<file path="config.mk">
export PLATFORM = asap7
export DESIGN_NAME = imem_loader
export DESIGN_NICKNAME = d
export VERILOG_FILES = /design/src/rtl/imem_loader_pkg.sv /design/src/rtl/byte_word_packer.sv /design/src/rtl/imem_loader.sv
export SDC_FILE = /design/constraint.sdc
export NUM_CORES = 1
export LEC_CHECK = 0
export BUFFER_PORTS_ARGS = -buffer_cell BUFx2_ASAP7_75t_R
export CORE_ASPECT_RATIO = 1.75
export CORE_MARGIN = 0.5
export CORE_UTILIZATION = 59
export CORNER = BC
export DETAILED_ROUTE_END_ITERATION = 12
export PLACE_DENSITY = 0.85
export SKIP_CTS_REPAIR_TIMING = 1
export SYNTH_ARGS = -nofsm -noshare
export SYNTH_HDL_FRONTEND = slang
export SYNTH_SLANG_ARGS = --single-unit
</file>
<file path="constraint.sdc">
# times in ps, capacitances in fF
create_clock -name clk -period 265 [get_ports clk]
set_clock_uncertainty 15 [all_clocks]
set_input_delay 53 -clock clk [delete_from_list [all_inputs] [get_ports clk]]
set_output_delay 53 -clock clk [all_outputs]
set_load 5 [all_outputs]
</file>
<file path="src/rtl/imem_loader_pkg.sv">
// imem_loader_pkg: shared state encoding and constants for the instruction-memory loader.
package imem_loader_pkg;
  typedef enum logic [2:0] {IDLE, LEN_LO, LEN_HI, DATA, WRITE, CHECK, DONE, ERR} state_t;
  localparam int BYTES_PER_WORD = 4;
  function automatic logic takes_byte(input state_t s);
    return s inside {LEN_LO, LEN_HI, DATA, CHECK};
  endfunction
endpackage

</file>
<file path="src/rtl/byte_word_packer.sv">
// byte_word_packer: shifts stream bytes into a little-endian 32-bit word.
module byte_word_packer
  import imem_loader_pkg::*;
(
  input  logic        clk,
  input  logic        reset,
  input  logic        clear,
  input  logic        shift,
  input  logic [7:0]  din,
  output logic [31:0] word,
  output logic        word_full
);
  logic [1:0] cnt;
  assign word_full = shift && cnt == 2'(BYTES_PER_WORD - 1);
  always_ff @(posedge clk or negedge reset) begin
    if (!reset) begin
      cnt  <= '0;
      word <= '0;
    end else if (clear) begin
      cnt  <= '0;
      word <= '0;
    end else if (shift) begin
      word <= {din, word[31:8]};
      cnt  <= cnt + 2'd1;
    end
  end
endmodule

</file>
<file path="src/rtl/imem_loader.sv">
// imem_loader: boot loader that parses a length/payload/checksum byte stream into imem writes
// and holds the core in reset until a load completes cleanly.
module imem_loader
  import imem_loader_pkg::*;
#(
  parameter int WORDS = 64,
  parameter int IDX_W = 7
) (
  input  logic        clk,
  input  logic        reset,
  input  logic        start,
  input  logic        byte_valid,
  input  logic [7:0]  byte_data,
  output logic        byte_ready,
  output logic        imem_we,
  output logic [63:0] imem_addr,
  output logic [31:0] imem_wdata,
  output logic        core_rst_n,
  output logic        busy,
  output logic        done,
  output logic        error
);
  state_t state, next;
  logic [IDX_W-1:0] idx;
  logic [15:0] len, n_len;
  logic [7:0] len_lo, csum;
  logic [31:0] word, data_q;
  logic [63:0] addr_q;
  logic take, go, word_full;
  assign take  = byte_valid & byte_ready;
  assign go    = start & (state inside {IDLE, DONE, ERR});
  assign n_len = {byte_data, len_lo};
  byte_word_packer u_packer (
    .clk      (clk),
    .reset    (reset),
    .clear    (go),
    .shift    (take && state == DATA),
    .din      (byte_data),
    .word     (word),
    .word_full(word_full)
  );
  // Write strobe is a pure state decode; address/data hold their last write otherwise.
  assign imem_we    = state == WRITE;
  assign imem_addr  = imem_we ? {{(62-IDX_W){1'b0}}, idx, 2'b00} : addr_q;
  assign imem_wdata = imem_we ? word : data_q;
  always_comb begin
    next = state;
    case (state)
      LEN_LO:  next = take ? LEN_HI : state;
      LEN_HI:  next = !take ? state : n_len > 16'(WORDS) ? ERR : n_len == '0 ? CHECK : DATA;
      DATA:    next = word_full ? WRITE : state;
      WRITE:   next = 16'(idx) + 16'd1 == len ? CHECK : DATA;
      CHECK:   next = !take ? state : byte_data == csum ? DONE : ERR;
      default: next = state;
    endcase
    if (go) next = LEN_LO;
  end
  always_ff @(posedge clk or negedge reset) begin
    if (!reset) begin
      state      <= IDLE;
      byte_ready <= 1'b0;
      busy       <= 1'b0;
      done       <= 1'b0;
      error      <= 1'b0;
      core_rst_n <= 1'b0;
      idx        <= '0;
      len        <= '0;
      len_lo     <= '0;
      csum       <= '0;
      addr_q     <= '0;
      data_q     <= '0;
    end else begin
      state      <= next;
      byte_ready <= takes_byte(next);
      if (go) begin
        busy       <= 1'b1;
        done       <= 1'b0;
        error      <= 1'b0;
        core_rst_n <= 1'b0;
        idx        <= '0;
        csum       <= '0;
      end else begin
        busy       <= !(state inside {IDLE, DONE, ERR});
        done       <= state == DONE;
        error      <= state == ERR;
        core_rst_n <= state == DONE;
      end
      if (take && state == LEN_LO) len_lo <= byte_data;
      if (take && state == LEN_HI) len <= n_len;
      if (take && state == DATA) csum <= csum ^ byte_data;
      if (state == WRITE) begin
        idx    <= idx + 1'b1;
        addr_q <= imem_addr;
        data_q <= word;
      end
    end
  end
endmodule
</file>
<file path="asap7_excerpts/config.mk">
# Excerpt of asap7/config.mk
# The design's config.mk overrides what is set with ?=.
export DONT_USE_CELLS          = *x1p*_ASAP7* *xp*_ASAP7*
export DONT_USE_CELLS          += SDF* ICG*
export MIN_ROUTING_LAYER       ?= M2
export MIN_CLK_ROUTING_LAYER   ?= M4
export MAX_ROUTING_LAYER       ?= M7
</file>
<file path="asap7_excerpts/tech.lef">
# Excerpt of asap7/lef/asap7_tech_1x_201209.lef
LAYER M1
  TYPE ROUTING ;
  DIRECTION VERTICAL ;
  PITCH 0.036 ;
  WIDTH 0.018 ;
END M1
LAYER M2
  TYPE ROUTING ;
  DIRECTION HORIZONTAL ;
  WIDTH 0.018 ;
  PITCH 0.045 0.036 ;
END M2
LAYER M3
  TYPE ROUTING ;
  DIRECTION VERTICAL ;
  PITCH 0.036 ;
  WIDTH 0.018 ;
END M3
LAYER M4
  TYPE ROUTING ;
  DIRECTION HORIZONTAL ;
  PITCH 0.048 ;
  WIDTH 0.024 ;
END M4
LAYER M5
  TYPE ROUTING ;
  DIRECTION VERTICAL ;
  PITCH 0.048 ;
  WIDTH 0.024 ;
END M5
LAYER M6
  TYPE ROUTING ;
  DIRECTION HORIZONTAL ;
  PITCH 0.064 ;
  WIDTH 0.032 ;
END M6
LAYER M7
  TYPE ROUTING ;
  DIRECTION VERTICAL ;
  PITCH 0.064 ;
  WIDTH 0.032 ;
  TYPE ROUTING ;
  DIRECTION VERTICAL ;
END M7
# Excerpt of asap7/lef/asap7sc7p5t_28_R_1x_220121a.lef
SITE asap7sc7p5t
  CLASS CORE ;
  SIZE 0.054 BY 0.270 ;
END asap7sc7p5t
</file>
<file path="asap7_excerpts/setRC.tcl">
# Excerpt of asap7/setRC.tcl
# kohm/um and fF/um, for estimates until the routed wires are extracted.
set_layer_rc -layer M2 -resistance 4.62311E-02 -capacitance 1.84542E-01
set_layer_rc -layer M3 -resistance 3.63251E-02 -capacitance 1.53955E-01
set_layer_rc -layer M4 -resistance 2.03083E-02 -capacitance 1.89434E-01
set_layer_rc -layer M5 -resistance 1.93005E-02 -capacitance 1.71593E-01
set_layer_rc -layer M6 -resistance 1.18619E-02 -capacitance 1.76146E-01
set_layer_rc -layer M7 -resistance 1.25311E-02 -capacitance 1.47030E-01
set_wire_rc -signal -resistance 3.23151E-02 -capacitance 1.73323E-01
set_wire_rc -clock -resistance 5.13971E-02 -capacitance 1.44549E-01
</file>
<file path="asap7_excerpts/cells.lib">
/* Excerpt of the cell library that the flow read, with its values unchanged. It holds, for a
   selection of cell families, the type with the most instances after synthesis (run 1). It also
   covers part of the worst setup path after synthesis (run 1). Delay tables are given for some arcs
   of that path, cut to the rows and columns near its slews and loads. The other tables are samples,
   cut to their first index points. All files have the units and conditions of the first. Everything
   else is left out. */
/* asap7/lib/NLDM/asap7sc7p5t_INVBUF_RVT_FF_nldm_220122.lib.gz */
library (asap7sc7p5t_INVBUF_RVT_FF_nldm_211120) {
  delay_model : table_lookup;
  capacitive_load_unit (1,ff);
  leakage_power_unit : "1pW";
  time_unit : "1ps";
  voltage_unit : "1V";
  input_threshold_pct_fall : 50;
  input_threshold_pct_rise : 50;
  nom_temperature : 0;
  nom_voltage : 0.77;
  output_threshold_pct_fall : 50;
  output_threshold_pct_rise : 50;
  slew_lower_threshold_pct_fall : 10;
  slew_lower_threshold_pct_rise : 10;
  slew_upper_threshold_pct_fall : 90;
  slew_upper_threshold_pct_rise : 90;
  operating_conditions (PVT_0P77V_0C) {
    process : 1;
    temperature : 0;
    voltage : 0.77;
  }
  lu_table_template (delay_template_7x7_x1) {
    variable_1 : input_net_transition;
    variable_2 : total_output_net_capacitance;
  }
  cell (BUFx3_ASAP7_75t_R) {
    area : 0.08748;
    pin (Y) {
      direction : output;
      function : "A";
      max_capacitance : 92.16;
      timing () {
        related_pin : "A";
        timing_sense : positive_unate;
        timing_type : combinational;
        cell_fall (delay_template_7x7_x1) {
          index_1 ("10, 20");
          index_2 ("5.76, 11.52, 23.04");
          values ( \
            "18.1104, 22.91, 31.9999", \
            "21.196, 26.0084, 35.091" \
          );
        }
      }
    }
    pin (A) {
      direction : input;
      capacitance : 0.693513;
    }
  }
  cell (INVx1_ASAP7_75t_R) {
    area : 0.04374;
    leakage_power () {
      value : 32.6162;
    }
    pin (Y) {
      direction : output;
      function : "!A";
      max_capacitance : 46.08;
    }
    pin (A) {
      direction : input;
      capacitance : 0.683716;
    }
  }
}
/* asap7/lib/NLDM/asap7sc7p5t_SIMPLE_RVT_FF_nldm_211120.lib.gz */
library (asap7sc7p5t_SIMPLE_RVT_FF_nldm_250407) {
  lu_table_template (delay_template_7x7) {
    variable_1 : input_net_transition;
    variable_2 : total_output_net_capacitance;
  }
  power_lut_template (power_template_7x7) {
    variable_1 : input_transition_time;
    variable_2 : total_output_net_capacitance;
  }
  cell (NAND2x1_ASAP7_75t_R) {
    area : 0.08748;
    cell_leakage_power : 73.0228;
    leakage_power () {
      value : 73.0228;
    }
    pin (Y) {
      direction : output;
      function : "(!A) + (!B)";
      max_capacitance : 46.08;
      timing () {
        related_pin : "A";
        timing_sense : negative_unate;
        timing_type : combinational;
        cell_rise (delay_template_7x7) {
          index_1 ("20, 40");
          index_2 ("1.44, 2.88");
          values ( \
            "14.6909, 18.764", \
            "19.5726, 24.8797" \
          );
        }
      }
    }
    pin (A) {
      direction : input;
      capacitance : 1.07898;
    }
    pin (B) {
      direction : input;
      capacitance : 1.08055;
    }
  }
  cell (NOR2x1_ASAP7_75t_R) {
    area : 0.08748;
    cell_leakage_power : 45.8729;
    leakage_power () {
      value : 45.8729;
    }
    pin (Y) {
      direction : output;
      function : "(!A * !B)";
      max_capacitance : 46.08;
      internal_power () {
        related_pin : "B";
        rise_power (power_template_7x7) {
          index_1 ("5, 10");
          index_2 ("0.72, 1.44");
          values ( \
            "0.582777, 0.596245", \
            "0.567803, 0.578972" \
          );
        }
      }
    }
    pin (A) {
      direction : input;
      capacitance : 1.08944;
    }
    pin (B) {
      direction : input;
      capacitance : 1.10419;
    }
  }
  cell (OR2x2_ASAP7_75t_R) {
    area : 0.08748;
    pin (Y) {
      direction : output;
      function : "(A) + (B)";
      max_capacitance : 92.16;
      timing () {
        related_pin : "B";
        timing_sense : positive_unate;
        timing_type : combinational;
        cell_rise (delay_template_7x7) {
          index_1 ("10, 20");
          index_2 ("1.44, 2.88");
          values ( \
            "15.043, 17.3886", \
            "17.8193, 20.1622" \
          );
        }
      }
    }
    pin (A) {
      direction : input;
      capacitance : 0.574119;
    }
    pin (B) {
      direction : input;
      capacitance : 0.572042;
    }
  }
}
/* asap7/lib/NLDM/asap7sc7p5t_SEQ_RVT_FF_nldm_220123.lib */
library (asap7sc7p5t_SEQ_RVT_FF_nldm_220123) {
  lu_table_template (delay_template_7x7) {
    variable_1 : input_net_transition;
    variable_2 : total_output_net_capacitance;
  }
  power_lut_template (passive_power_template_7x1) {
    variable_1 : input_transition_time;
  }
  cell (DFFASRHQNx1_ASAP7_75t_R) {
    area : 0.37908;
    leakage_power () {
      value : 190.671;
    }
    pin (QN) {
      direction : output;
      function : "IQN";
      max_capacitance : 46.08;
      timing () {
        related_pin : "CLK";
        timing_sense : non_unate;
        timing_type : rising_edge;
        cell_fall (delay_template_7x7) {
          index_1 ("5, 10");
          index_2 ("0.72, 1.44");
          values ( \
            "36.5224, 40.4407", \
            "38.0546, 41.9779" \
          );
        }
      }
    }
    pin (CLK) {
      direction : input;
      capacitance : 0.503152;
      internal_power () {
        when : "(!D * !RESETN * !SETN * !QN)";
        rise_power (passive_power_template_7x1) {
          index_1 ("5, 10, 20");
          values ( \
            "0.3345, 0.32966, 0.324972" \
          );
        }
      }
    }
    pin (D) {
      direction : input;
      capacitance : 0.623429;
    }
    pin (RESETN) {
      direction : input;
      capacitance : 0.802909;
    }
    pin (SETN) {
      direction : input;
      capacitance : 1.16446;
    }
    ff (IQN,IQNN) {
      clear : "!SETN";
      clocked_on : "CLK";
      next_state : "!D";
      preset : "!RESETN";
    }
  }
}
</file>
Cells and area after synthesis (run 1), for the excerpt's cell types --
Instances and area:
- DFFASRHQNx1 | number 176, total area 66.718 sq um
- NOR2x1 | number 127, total area 11.110 sq um
- NAND2x1 | number 62, total area 5.424 sq um
- INVx1 | number 48, total area 2.100 sq um
- BUFx3 | number 14, total area 1.225 sq um
- OR2x2 | number 10, total area 0.875 sq um
- other types (30) | number 292, total area 30.458 sq um
- total | number 729, total area 117.908 sq um

Worst setup path after synthesis (run 1), arc by arc --
OpenSTA, ideal clock, no wires.
Launch: path type register -> output, clock arrival at the launching flip-flop 0.0 ps
Arc by arc:
- DFFASRHQNx1 | arc CLK->QN, edges rise->fall, slew at the input 0.0 ps, load 0.58 fF, cell delay 34.2 ps
- BUFx2 | arc A->Y, edges fall->fall, slew at the input 13.4 ps, load 7.57 fF, cell delay 24.3 ps
- NAND2x1 | arc A->Y, edges fall->rise, slew at the input 21.7 ps, load 1.89 fF, cell delay 16.4 ps
- OR2x2 | arc B->Y, edges rise->rise, slew at the input 19.3 ps, load 0.69 fF, cell delay 16.4 ps
- BUFx3 | arc A->Y, edges rise->rise, slew at the input 6.1 ps, load 8.18 fF, cell delay 18.7 ps
- INVx2 | arc A->Y, edges rise->fall, slew at the input 19.4 ps, load 5.95 fF, cell delay 14.2 ps
- BUFx3 | arc A->Y, edges fall->fall, slew at the input 18.3 ps, load 6.51 fF, cell delay 21.3 ps
- BUFx3 | arc A->Y, edges fall->fall, slew at the input 14.2 ps, load 14.92 fF, cell delay 26.9 ps
- NOR2x1 | arc B->Y, edges fall->rise, slew at the input 27.5 ps, load 5.00 fF, cell delay 24.1 ps
End of the path: arrival time 196.5 ps, required time 197.0 ps, slack 0.5 ps

==> results of run 1 <==
==> metrics by stage <==
stage | cell area (um^2) | total power [W] | std cells | hold slack, ps | utilization, %
2_1_floorplan | 126 | 0.00267 | 904 | 21.1 | -
3_3_place_gp | 138 | 0.00294 | 1136 | 22.1 | 69.4
3_5_place_dp | 138 | 0.00296 | 1136 | 22.5 | 69.4
4_1_cts | 142 | 0.00376 | 1167 | -14.7 | 71.9
5_1_grt | 158 | 0.00415 | 1214 | 0.0365 | 79.7
6_report | 158 | 0.00405 | 1214 | 3.04 | 79.7
==> flip-flops by register name (all words and copies together) (netlist names) <==
signal / count
addr_q: 64
data_q: 32
u_packer.word: 32
len: 16
csum: 8
len_lo: 8
idx: 7
state: 3
u_packer.cnt: 2
busy: 1
byte_ready: 1
done: 1
error: 1
==> logic make-up after synthesis <==
logic type / synth area share [%]
AND/OR/NAND/NOR: 20.8
buffers and inverters: 5.52
XOR/XNOR: 2.21
other: 0.0371
AO/OA/AOI/OAI: 14.8
flip-flops: 56.6
==> final cells by class <==
cell class	count	share of cell area, %
Tie cell	176	4.87
Tap cell	138	2.55
Inverter	50	1.46
Timing Repair Buffer	191	15.1
Clock inverter	11	0.757
Sequential cell	176	42.2
Timing Repair inverter	2	0.111
Clock buffer	20	2.37
Multi-Input combinational cell	450	30.6
==> power by group through the flow <==
stage	clock, W	combinational [W]	sequential (W)
floorplan	0	0.00128	0.00139
global placement	0	0.00153	0.00142
detailed placement	0	0.00154	0.00142
CTS	0.000810	0.00155	0.00140
global route	0.000839	0.00188	0.00143
finish	0.000805	0.00182	0.00142
==> path summary, 6_finish.rpt <==
kind	to	depth (start not counted)	from
max	imem_addr[45]	7	state[0]
min	busy	4	start
min reg2reg	data_q[2]	1	data_q[2]
max in group asynchronous	addr_q[46]	4	reset
min in group asynchronous	addr_q[38]	3	reset
max reg2reg	u_packer.word[14]	7	state[0]
==> critical path: stages, from the launching register on <==
cell and delay (ps):
DFFASRHQNx1 46, NAND2x1 20, OR2x6 26, INVx8 11
BUFx12f 17, BUFx12f 18, NOR2x2 9, BUFx6f 15
==> cell usage in the layout, fill, tap and decap left out, types with 5 or more instances in the layout <==
cell type,instances
AO21x1,33
INVx1,48
OR3x1,6
BUFx3,71
NOR2x2,42
OAI21x1,13
AND2x4,7
DFFASRHQNx1,176
AOI21x1,33
BUFx2,29
AND3x1,10
BUFx6f,69
BUFx10,17
OA211x2,26
INVx3,5
TIEHIx1,176
AND4x1,5
BUFx12f,10
AND2x2,33
OR4x1,7
BUFx4,5
NAND2x1,49
OA21x2,43
OR2x2,9
NAND2x2,13
NOR2x1,85
XNOR2x2,9
==> per-layer routing <==
layer / share of wire, % / GRT usage [%]
M2: 31 / 24.5
M3: 58 / 23.4
M4: 8.9 / 2.14
M5: 2.3 / 2.96
M6: 0 / 0
M7: 0 / 0
==> impl_metrics.json, run 1 <==
{
  "grt_pass1_vias": 6939,
  "synthCells": 729,
  "reg2reg_slack_ps": 11,
  "vias": 7857,
  "yosys.area.top_type": "DFFASRHQNx1",
  "comb_power_share_pct": 45.0,
  "grt_start_max_net_pins": 50,
  "synth_area_um2": 118,
  "syn_to_final_growth_pct": 34.0,
  "drt-initial-drc-count": 168,
  "die_y_um": 19.7,
  "finalHoldViolations": 0,
  "yosysMostFrequentCell": "DFFASRHQNx1",
  "cts.sinks": 176,
  "initial_utilization_pct": 59.5,
  "finalSetupViolCount": 97,
  "num_rows": 69,
  "place_congestion": 0.538,
  "fin_ws_ps": -37.7,
  "setup-tns-final_ps": -3089,
  "pwr-share-seq_pct": 35.1,
  "worst_setup_path_start_kind": "flop",
  "clk_pin_slew_ps": 14,
  "status": "finished with violations",
  "maxCapViolCount": 0,
  "multiInputGateArea_um2": 48.3,
  "dr_wl_m4_um": 210,
  "crit_required_ps": 197,
  "ios": 114,
  "regArea_um2": 66.7,
  "drive_above_1_share_pct": 38.8,
  "routed_via_density": 6.47,
  "cts-root-buf": "BUFx4",
  "drt_wl_total_mm": 2.35,
  "wl_m3_mm": 1.36,
  "worstMarginPinSlew_ps": 86.7,
  "dieArea_um2": 230,
  "core_area_um2": 198,
  "path_class": "flop to output pin",
  "yosys_most_used_dff": "DFFASRHQNx1",
  "port_buffers": 113,
  "ys_ff_latch": 176,
  "grt_overflow": 0,
  "grt_pass1_wl_mm": 3.27,
  "clkPwrFrac_pct": 19.9,
  "hold_path_class": "input pin to flop",
  "avgSynthCellArea_um2": 0.162,
  "synth_cell_types": 36,
  "clock_latency_ps": 62,
  "ant_nets": 0,
  "die_w_um": 11.7,
  "seq_area_frac_synth_pct": 56.6,
  "fmax_mhz": 3300,
  "cts_made_buffers": 17,
  "ys_async_sr_fraction_pct": 100,
  "synth_warnings": 1,
  "cp-end-kind": "output pin",
  "antenna_cells": 0,
  "m2_length_um": 724,
  "slew_violations": 0,
  "cts_tree": "built",
  "cts-htree-levels": 4,
  "fillers": 810,
  "timing.slew.headroom_pct": 72.9,
  "irDropWorstVdd_mv": 10.2,
  "cp.arrival_ps": 235,
  "p_per_area_nw_per_um2": 25600,
  "power.leakage_nw": 88.2,
  "crit_fanout": 8,
  "wl_per_cell_um": 1.94,
  "switching_share_pct": 37.4,
  "rsz0062_at_grt": "yes",
  "pre_cts_ws_ps": 11.9,
  "nNetsFinal": 1076,
  "fin_crit_sh_pct": 114,
  "synth.top_cells.by_count": "176 x DFFASRHQNx1, 127 x NOR2x1, 62 x NAND2x1, 48 x INVx1, 43 x OA21x2",
  "synth_top_cell_area_share_pct": 56.6,
  "track_usage_pct": 10.8,
  "firstDrtPassIters": 4,
  "power.internal_w": 0.00253,
  "violations": "setup timing",
  "drcViolationCount": 0,
  "netSwitchingPower_w": 0.00151,
  "period_minus_slack_ps": 303,
  "dp_hpwl_mm": 1.43,
  "cts.path.max_buffers": 2,
  "ys_top_cells_by_area": "DFFASRHQNx1 57%, NOR2x1 9.4%, NAND2x1 4.6%, OA21x2 3.7%, AOI21x1 3.3%"
}
Note: power is estimated with default switching activity, not from simulation.
==> run 2, diff against run 1 <==
--- a/config.mk
+++ b/config.mk
@@ -13,6 +13,7 @@
 export DETAILED_ROUTE_END_ITERATION = 12
 export PLACE_DENSITY = 0.85
 export SKIP_CTS_REPAIR_TIMING = 1
+export SKIP_LAST_GASP = 1
 export SYNTH_ARGS = -nofsm -noshare
 export SYNTH_HDL_FRONTEND = slang
 export SYNTH_SLANG_ARGS = --single-unit
==> run 2 against run 1 <==
Effect of this change:
- the flow still finishes with violations (setup timing)
- power shrank 0.28%
- worst hold slack worse by 0.22 ps
- utilization down 0.14 points
- count of clock-buffer cells in the layout did not move
- setup slack better by 0.58 ps
- die area unchanged
- maximum frequency up 0.19%
- sequential power about the same
==> impl_metrics.json, run 2 (synthesis results as in run 1) <==
{
  "ios": 114,
  "r2r-start": "state[0]",
  "multiInputGateArea_um2": 48.3,
  "core_area_um2": 198,
  "crit_chain": "NAND2x1 -> OR2x6 -> INVx8 -> BUFx12f -> BUFx12f -> NOR2x2 -> BUFx6f",
  "slowest_stage": "DFFASRHQNx1",
  "num_rows": 69,
  "clk_pin_slew_ps": 14,
  "setup-tns-final_ps": -3110,
  "cts.path.max_buffers": 2,
  "finalSetupViolCount": 97,
  "top_regs": "addr_q: 64 flops, data_q: 32 flops, u_packer.word: 32 flops",
  "place_congestion": 0.538,
  "drive_above_1_share_pct": 38.8,
  "reg2reg_slack_ps": 12,
  "reg2regPathDepth": 7,
  "grt_overflow": 0,
  "dieArea_um2": 230,
  "mostFrequentLayoutCells": "176 x DFFASRHQNx1, 176 x TIEHIx1, 85 x NOR2x1, 68 x BUFx3, 65 x BUFx6f",
  "violations": "setup timing",
  "cp.arrival_ps": 234,
  "worstMarginPinSlew_ps": 87.4,
  "port_buffers": 113,
  "firstDrtPassIters": 4,
  "design_area_um2": 158,
  "initial_utilization_pct": 59.5,
  "nNetsFinal": 1076,
  "hold_path_class": "input pin to flop",
  "track_usage_pct": 10.8,
  "clock_latency_ps": 62,
  "cts.sinks": 176,
  "cts-htree-levels": 4,
  "p_per_area_nw_per_um2": 25600,
  "drt-initial-drc-count": 140,
  "routed_via_density": 6.41,
  "cp-end-kind": "output pin",
  "crit_required_ps": 197,
  "timing.slew.headroom_pct": 72.7,
  "fin_crit_sh_pct": 114,
  "fillers": 810,
  "largest-register": "addr_q",
  "rsz0062_at_grt": "yes",
  "largest_reg_flops": 64,
  "cts_tree": "built",
  "grt_pass1_vias": 6939,
  "dp_hpwl_mm": 1.43,
  "irDropWorstVdd_mv": 9.84,
  "worst_setup_path_start_kind": "flop",
  "wl_per_cell_um": 1.93,
  "finalHoldViolations": 0,
  "path_class": "flop to output pin",
  "vias": 7784,
  "status": "finished with violations",
  "cts_made_buffers": 17,
  "regArea_um2": 66.7,
  "slowest_delay_ps": 46,
  "fmax_mhz": 3310,
  "rr_endpoint": "u_packer.word[10]",
  "grt_start_max_net_pins": 50,
  "cp_common_cell": "BUFx12f",
  "fin_ws_ps": -37.2,
  "ant_nets": 0,
  "antenna_cells": 0,
  "cts-root-buf": "BUFx4",
  "crit_fanout": 8,
  "power.leakage_nw": 87.6,
  "syn_to_final_growth_pct": 33.8,
  "die_w_um": 11.7,
  "maxCapViolCount": 0,
  "place_area_um2": 138,
  "drt_wl_total_mm": 2.35,
  "grt_pass1_wl_mm": 3.27,
  "endpoint": "imem_addr[45]",
  "slew_violations": 0,
  "crit_start": "state[0]",
  "drcViolationCount": 0,
  "period_minus_slack_ps": 302,
  "die_y_um": 19.7
}
-- run 2: cell types whose count changed in the layout (fill, tap and decap cells not counted) --
cell,change
BUFx10,-1
BUFx2,+5
BUFx3,-3
BUFx4f,+2
BUFx6f,-4
BUFx8,+1
-- run 2: where the power goes --
group          total [W]  switching (W)  internal, W
clock network   0.000805       0.000388     0.000417
registers        0.00142       0.000214      0.00121
logic            0.00181       0.000910     0.000899
-- run 2: routing by layer --
| metal | GRT usage [%] | wire [um] |
|---|---|---|
| M5 | 2.96 | 54 |
| M2 | 24.5 | 720 |
| M7 | 0 | 0 |
| M4 | 2.14 | 210 |
| M6 | 0 | 0 |
| M3 | 23.4 | 1360 |
-- run 2: worst min-delay path by stage --
stage                          start          to  slack [ps]  depth (start not counted)
final                          start        busy           3                          4
after global routing           start        busy        0.02                          4
after CTS                      reset  addr_q[23]         -15                          1
after detailed placement  data_q[22]  data_q[22]          22                          1
after global placement    data_q[22]  data_q[22]          22                          1
after floorplan                reset   addr_q[0]          21                          0
-- run 2: area by class of cell --
| class | instances | share of cell area (%) |
|---|---|---|
| multi-input combinational | 450 | 30.6 |
| sequential | 176 | 42.3 |
| tie | 176 | 4.88 |
| timing repair inverter | 2 | 0.111 |
| inverter | 50 | 1.46 |
| clock buffer | 20 | 2.38 |
| clock inverter | 11 | 0.758 |
| timing repair buffer | 191 | 14.9 |
| tap | 138 | 2.55 |
-- run 2: critical path, delay by kind of cell (launching register included) --
| kind | cells | cell delay, ps |
|---|---|---|
| simple gates | 3 | 54 |
| buf+inv | 4 | 61 |
| flops | 1 | 46 |
-- run 2: through the flow --
stage                     util (%)  std cells  setup slack (ps)  power [W]  hold slack [ps]
after global routing          79.6       1214             -45.0    0.00414           0.0237
after global placement        69.4       1136              15.6    0.00294             22.1
after floorplan                  -        904             0.525    0.00267             21.1
final                         79.6       1214             -37.2    0.00403             2.81
after detailed placement      69.4       1136              11.9    0.00296             22.5
after CTS                     71.9       1167             -55.4    0.00376            -14.7
==> run 3, diff against run 2 <==
--- a/config.mk
+++ b/config.mk
@@ -6,7 +6,7 @@
 export NUM_CORES = 1
 export LEC_CHECK = 0
 export BUFFER_PORTS_ARGS = -buffer_cell BUFx2_ASAP7_75t_R
-export CORE_ASPECT_RATIO = 1.75
+export CORE_ASPECT_RATIO = 1.1
 export CORE_MARGIN = 0.5
 export CORE_UTILIZATION = 59
 export CORNER = BC
==> constraint.sdc (replaced) <==
# times in ps, capacitances in fF
create_clock -name clk -period 325 [get_ports clk]
set_clock_uncertainty 15 [all_clocks]
set_input_delay 65 -clock clk [delete_from_list [all_inputs] [get_ports clk]]
set_output_delay 65 -clock clk [all_outputs]
set_load 5 [all_outputs]
==> run 3 against run 2 <==
Effect of this change:
- worst hold slack gained 0.27 ps
- utilization fell by 7.2 points
- setup slack improved by 40 ps
- largest cell class unchanged
- the run now ends clean
- cell count down 7.2%
- count of clock-buffer cells in the layout is 3 higher
- die area decreased by 0.48%
- via count decreased by 4.6%
==> impl_metrics.json, run 3 (synthesis results as in run 1) <==
{
  "status": "complete, no violations",
  "drcViolationCount": 0,
  "period_minus_slack_ps": 322,
  "worst_setup_path_start_kind": "flop",
  "core_area_um2": 195,
  "endpoint": "imem_addr[2]",
  "fmax_mhz": 3100,
  "cts-root-buf": "BUFx4",
  "cp.arrival_ps": 242,
  "maxCapViolCount": 0,
  "cts_tree": "built",
  "clock_latency_ps": 63,
  "hold_path_class": "input pin to asynchronous set/reset pin",
  "multiInputGateArea_um2": 44.9,
  "setup-tns-final_ps": 0,
  "initial_utilization_pct": 60.4,
  "crit_required_ps": 245,
  "finalHoldViolations": 0,
  "cts.sinks": 176,
  "cts.path.max_buffers": 2,
  "wl_m3_mm": 1.01,
  "r2r-start": "state[0]",
  "drt-initial-drc-count": 248,
  "wl_per_cell_um": 1.74,
  "mostFrequentLayoutCells": "176 x DFFASRHQNx1, 176 x TIEHIx1, 127 x NOR2x1, 113 x BUFx2, 59 x NAND2x1",
  "crit_fanout": 33,
  "timing.slew.headroom_pct": 59.0,
  "grt_overflow": 0,
  "firstDrtPassIters": 4,
  "p_per_area_nw_per_um2": 22100,
  "fillers": 974,
  "whs_ps": 3.09,
  "rr_endpoint": "u_packer.word[13]",
  "ant_nets": 0,
  "power.leakage_nw": 65.3,
  "die_w_um": 14.5,
  "top_regs": "addr_q: 64 flops, data_q: 32 flops, u_packer.word: 32 flops",
  "grt_pass1_vias": 6633,
  "track_usage_pct": 10.7,
  "port_buffers": 113,
  "crit_start": "state[0]",
  "cp-end-kind": "output pin",
  "irDropWorstVdd_mv": 6.34,
  "num_rows": 54,
  "drt_wl_total_mm": 1.96,
  "final_core_util_pct": 72.3,
  "ios": 114,
  "nNetsFinal": 1018,
  "routed_via_density": 6.59,
  "slew_violations": 0,
  "grt_pass1_wl_mm": 3.21,
  "largest_reg_flops": 64,
  "grt_start_max_net_pins": 64,
  "die_y_um": 15.8,
  "regArea_um2": 66.7,
  "largest-register": "addr_q",
  "m2_length_um": 709,
  "reg2reg_slack_ps": 63,
  "dieArea_um2": 229,
  "path_class": "flop to output pin",
  "cts-htree-levels": 4,
  "clk_pin_slew_ps": 13,
  "place_congestion": 0.555,
  "finalSetupViolCount": 0,
  "syn_to_final_growth_pct": 19.8,
  "reg2regPathDepth": 7,
  "drive_above_1_share_pct": 30.3,
  "worstMarginPinSlew_ps": 131,
  "cts_made_buffers": 17,
  "rsz0062_at_grt": "yes",
  "dp_hpwl_mm": 1.34,
  "dr_wl_m4_um": 196,
  "antenna_cells": 0,
  "vias": 7426,
  "fin_crit_sh_pct": 99.1
}
-- run 3: cell count changes in the layout (fill, tap and decap cells not counted), moves of 4 or more --
cell,previous run,this run
BUFx3,68,15
NAND2x1,49,59
BUFx4,5,1
AND2x4,7,1
BUFx2,34,113
NAND2x2,13,3
BUFx6f,65,2
AND2x2,33,39
BUFx12f,10,0
NOR2x2,42,0
NOR2x1,85,127
-- run 3: layout make-up --
| cell class | instances | area share, % |
|---|---|---|
| repair buffers | 135 | 7.97 |
| clock inverters | 9 | 0.578 |
| tie cells | 176 | 5.45 |
| well taps | 108 | 2.23 |
| inverters | 50 | 1.61 |
| multi-input cells | 450 | 31.8 |
| clock buffers | 23 | 3.14 |
| flip-flops and latches | 176 | 47.2 |
-- run 3: worst max-delay path, stage by stage (launching register included) --
cell         delay, ps
DFFASRHQNx1         45
NAND2x1             19
OR2x6               24
INVx6               14
BUFx16f             26
OA21x2              21
BUFx2               19
-- run 3: power by group --
group / switching, W / internal [W]
registers: 0.000169 / 0.000984
logic: 0.000678 / 0.000578
clock network: 0.000313 / 0.000394
total: 0.00116 / 0.00196
-- run 3: worst min-delay path by stage --
stage	endpoint	slack, ps
3_5_place_dp	data_q[1]	22
3_3_place_gp	data_q[18]	22
4_1_cts	u_packer.word[15]	-6
5_1_grt	u_packer.word[15]	1
2_1_floorplan	len[2]	24
6_report	u_packer.word[15]	3
-- run 3: stage by stage --
stage	cells	area, um^2	setup slack [ps]	power (W)
CTS	1122	140	-14.3	0.00309
detailed placement	1090	134	52.4	0.00239
global route	1127	141	-7.14	0.00320
global placement	1090	134	55.8	0.00238
floorplan	904	126	48.5	0.00218
finish	1127	141	2.91	0.00312
-- run 3: routing by layer --
metal / track usage, % / vias to the layer above / part of all wire, %
M7: 0 / - / 0
M6: 0 / 0 / 0
M5: 2.85 / 0 / 2.0
M4: 2.83 / 54 / 10
M3: 21.1 / 500 / 52
M2: 26.2 / 4143 / 36
M1: - / 2729 / -
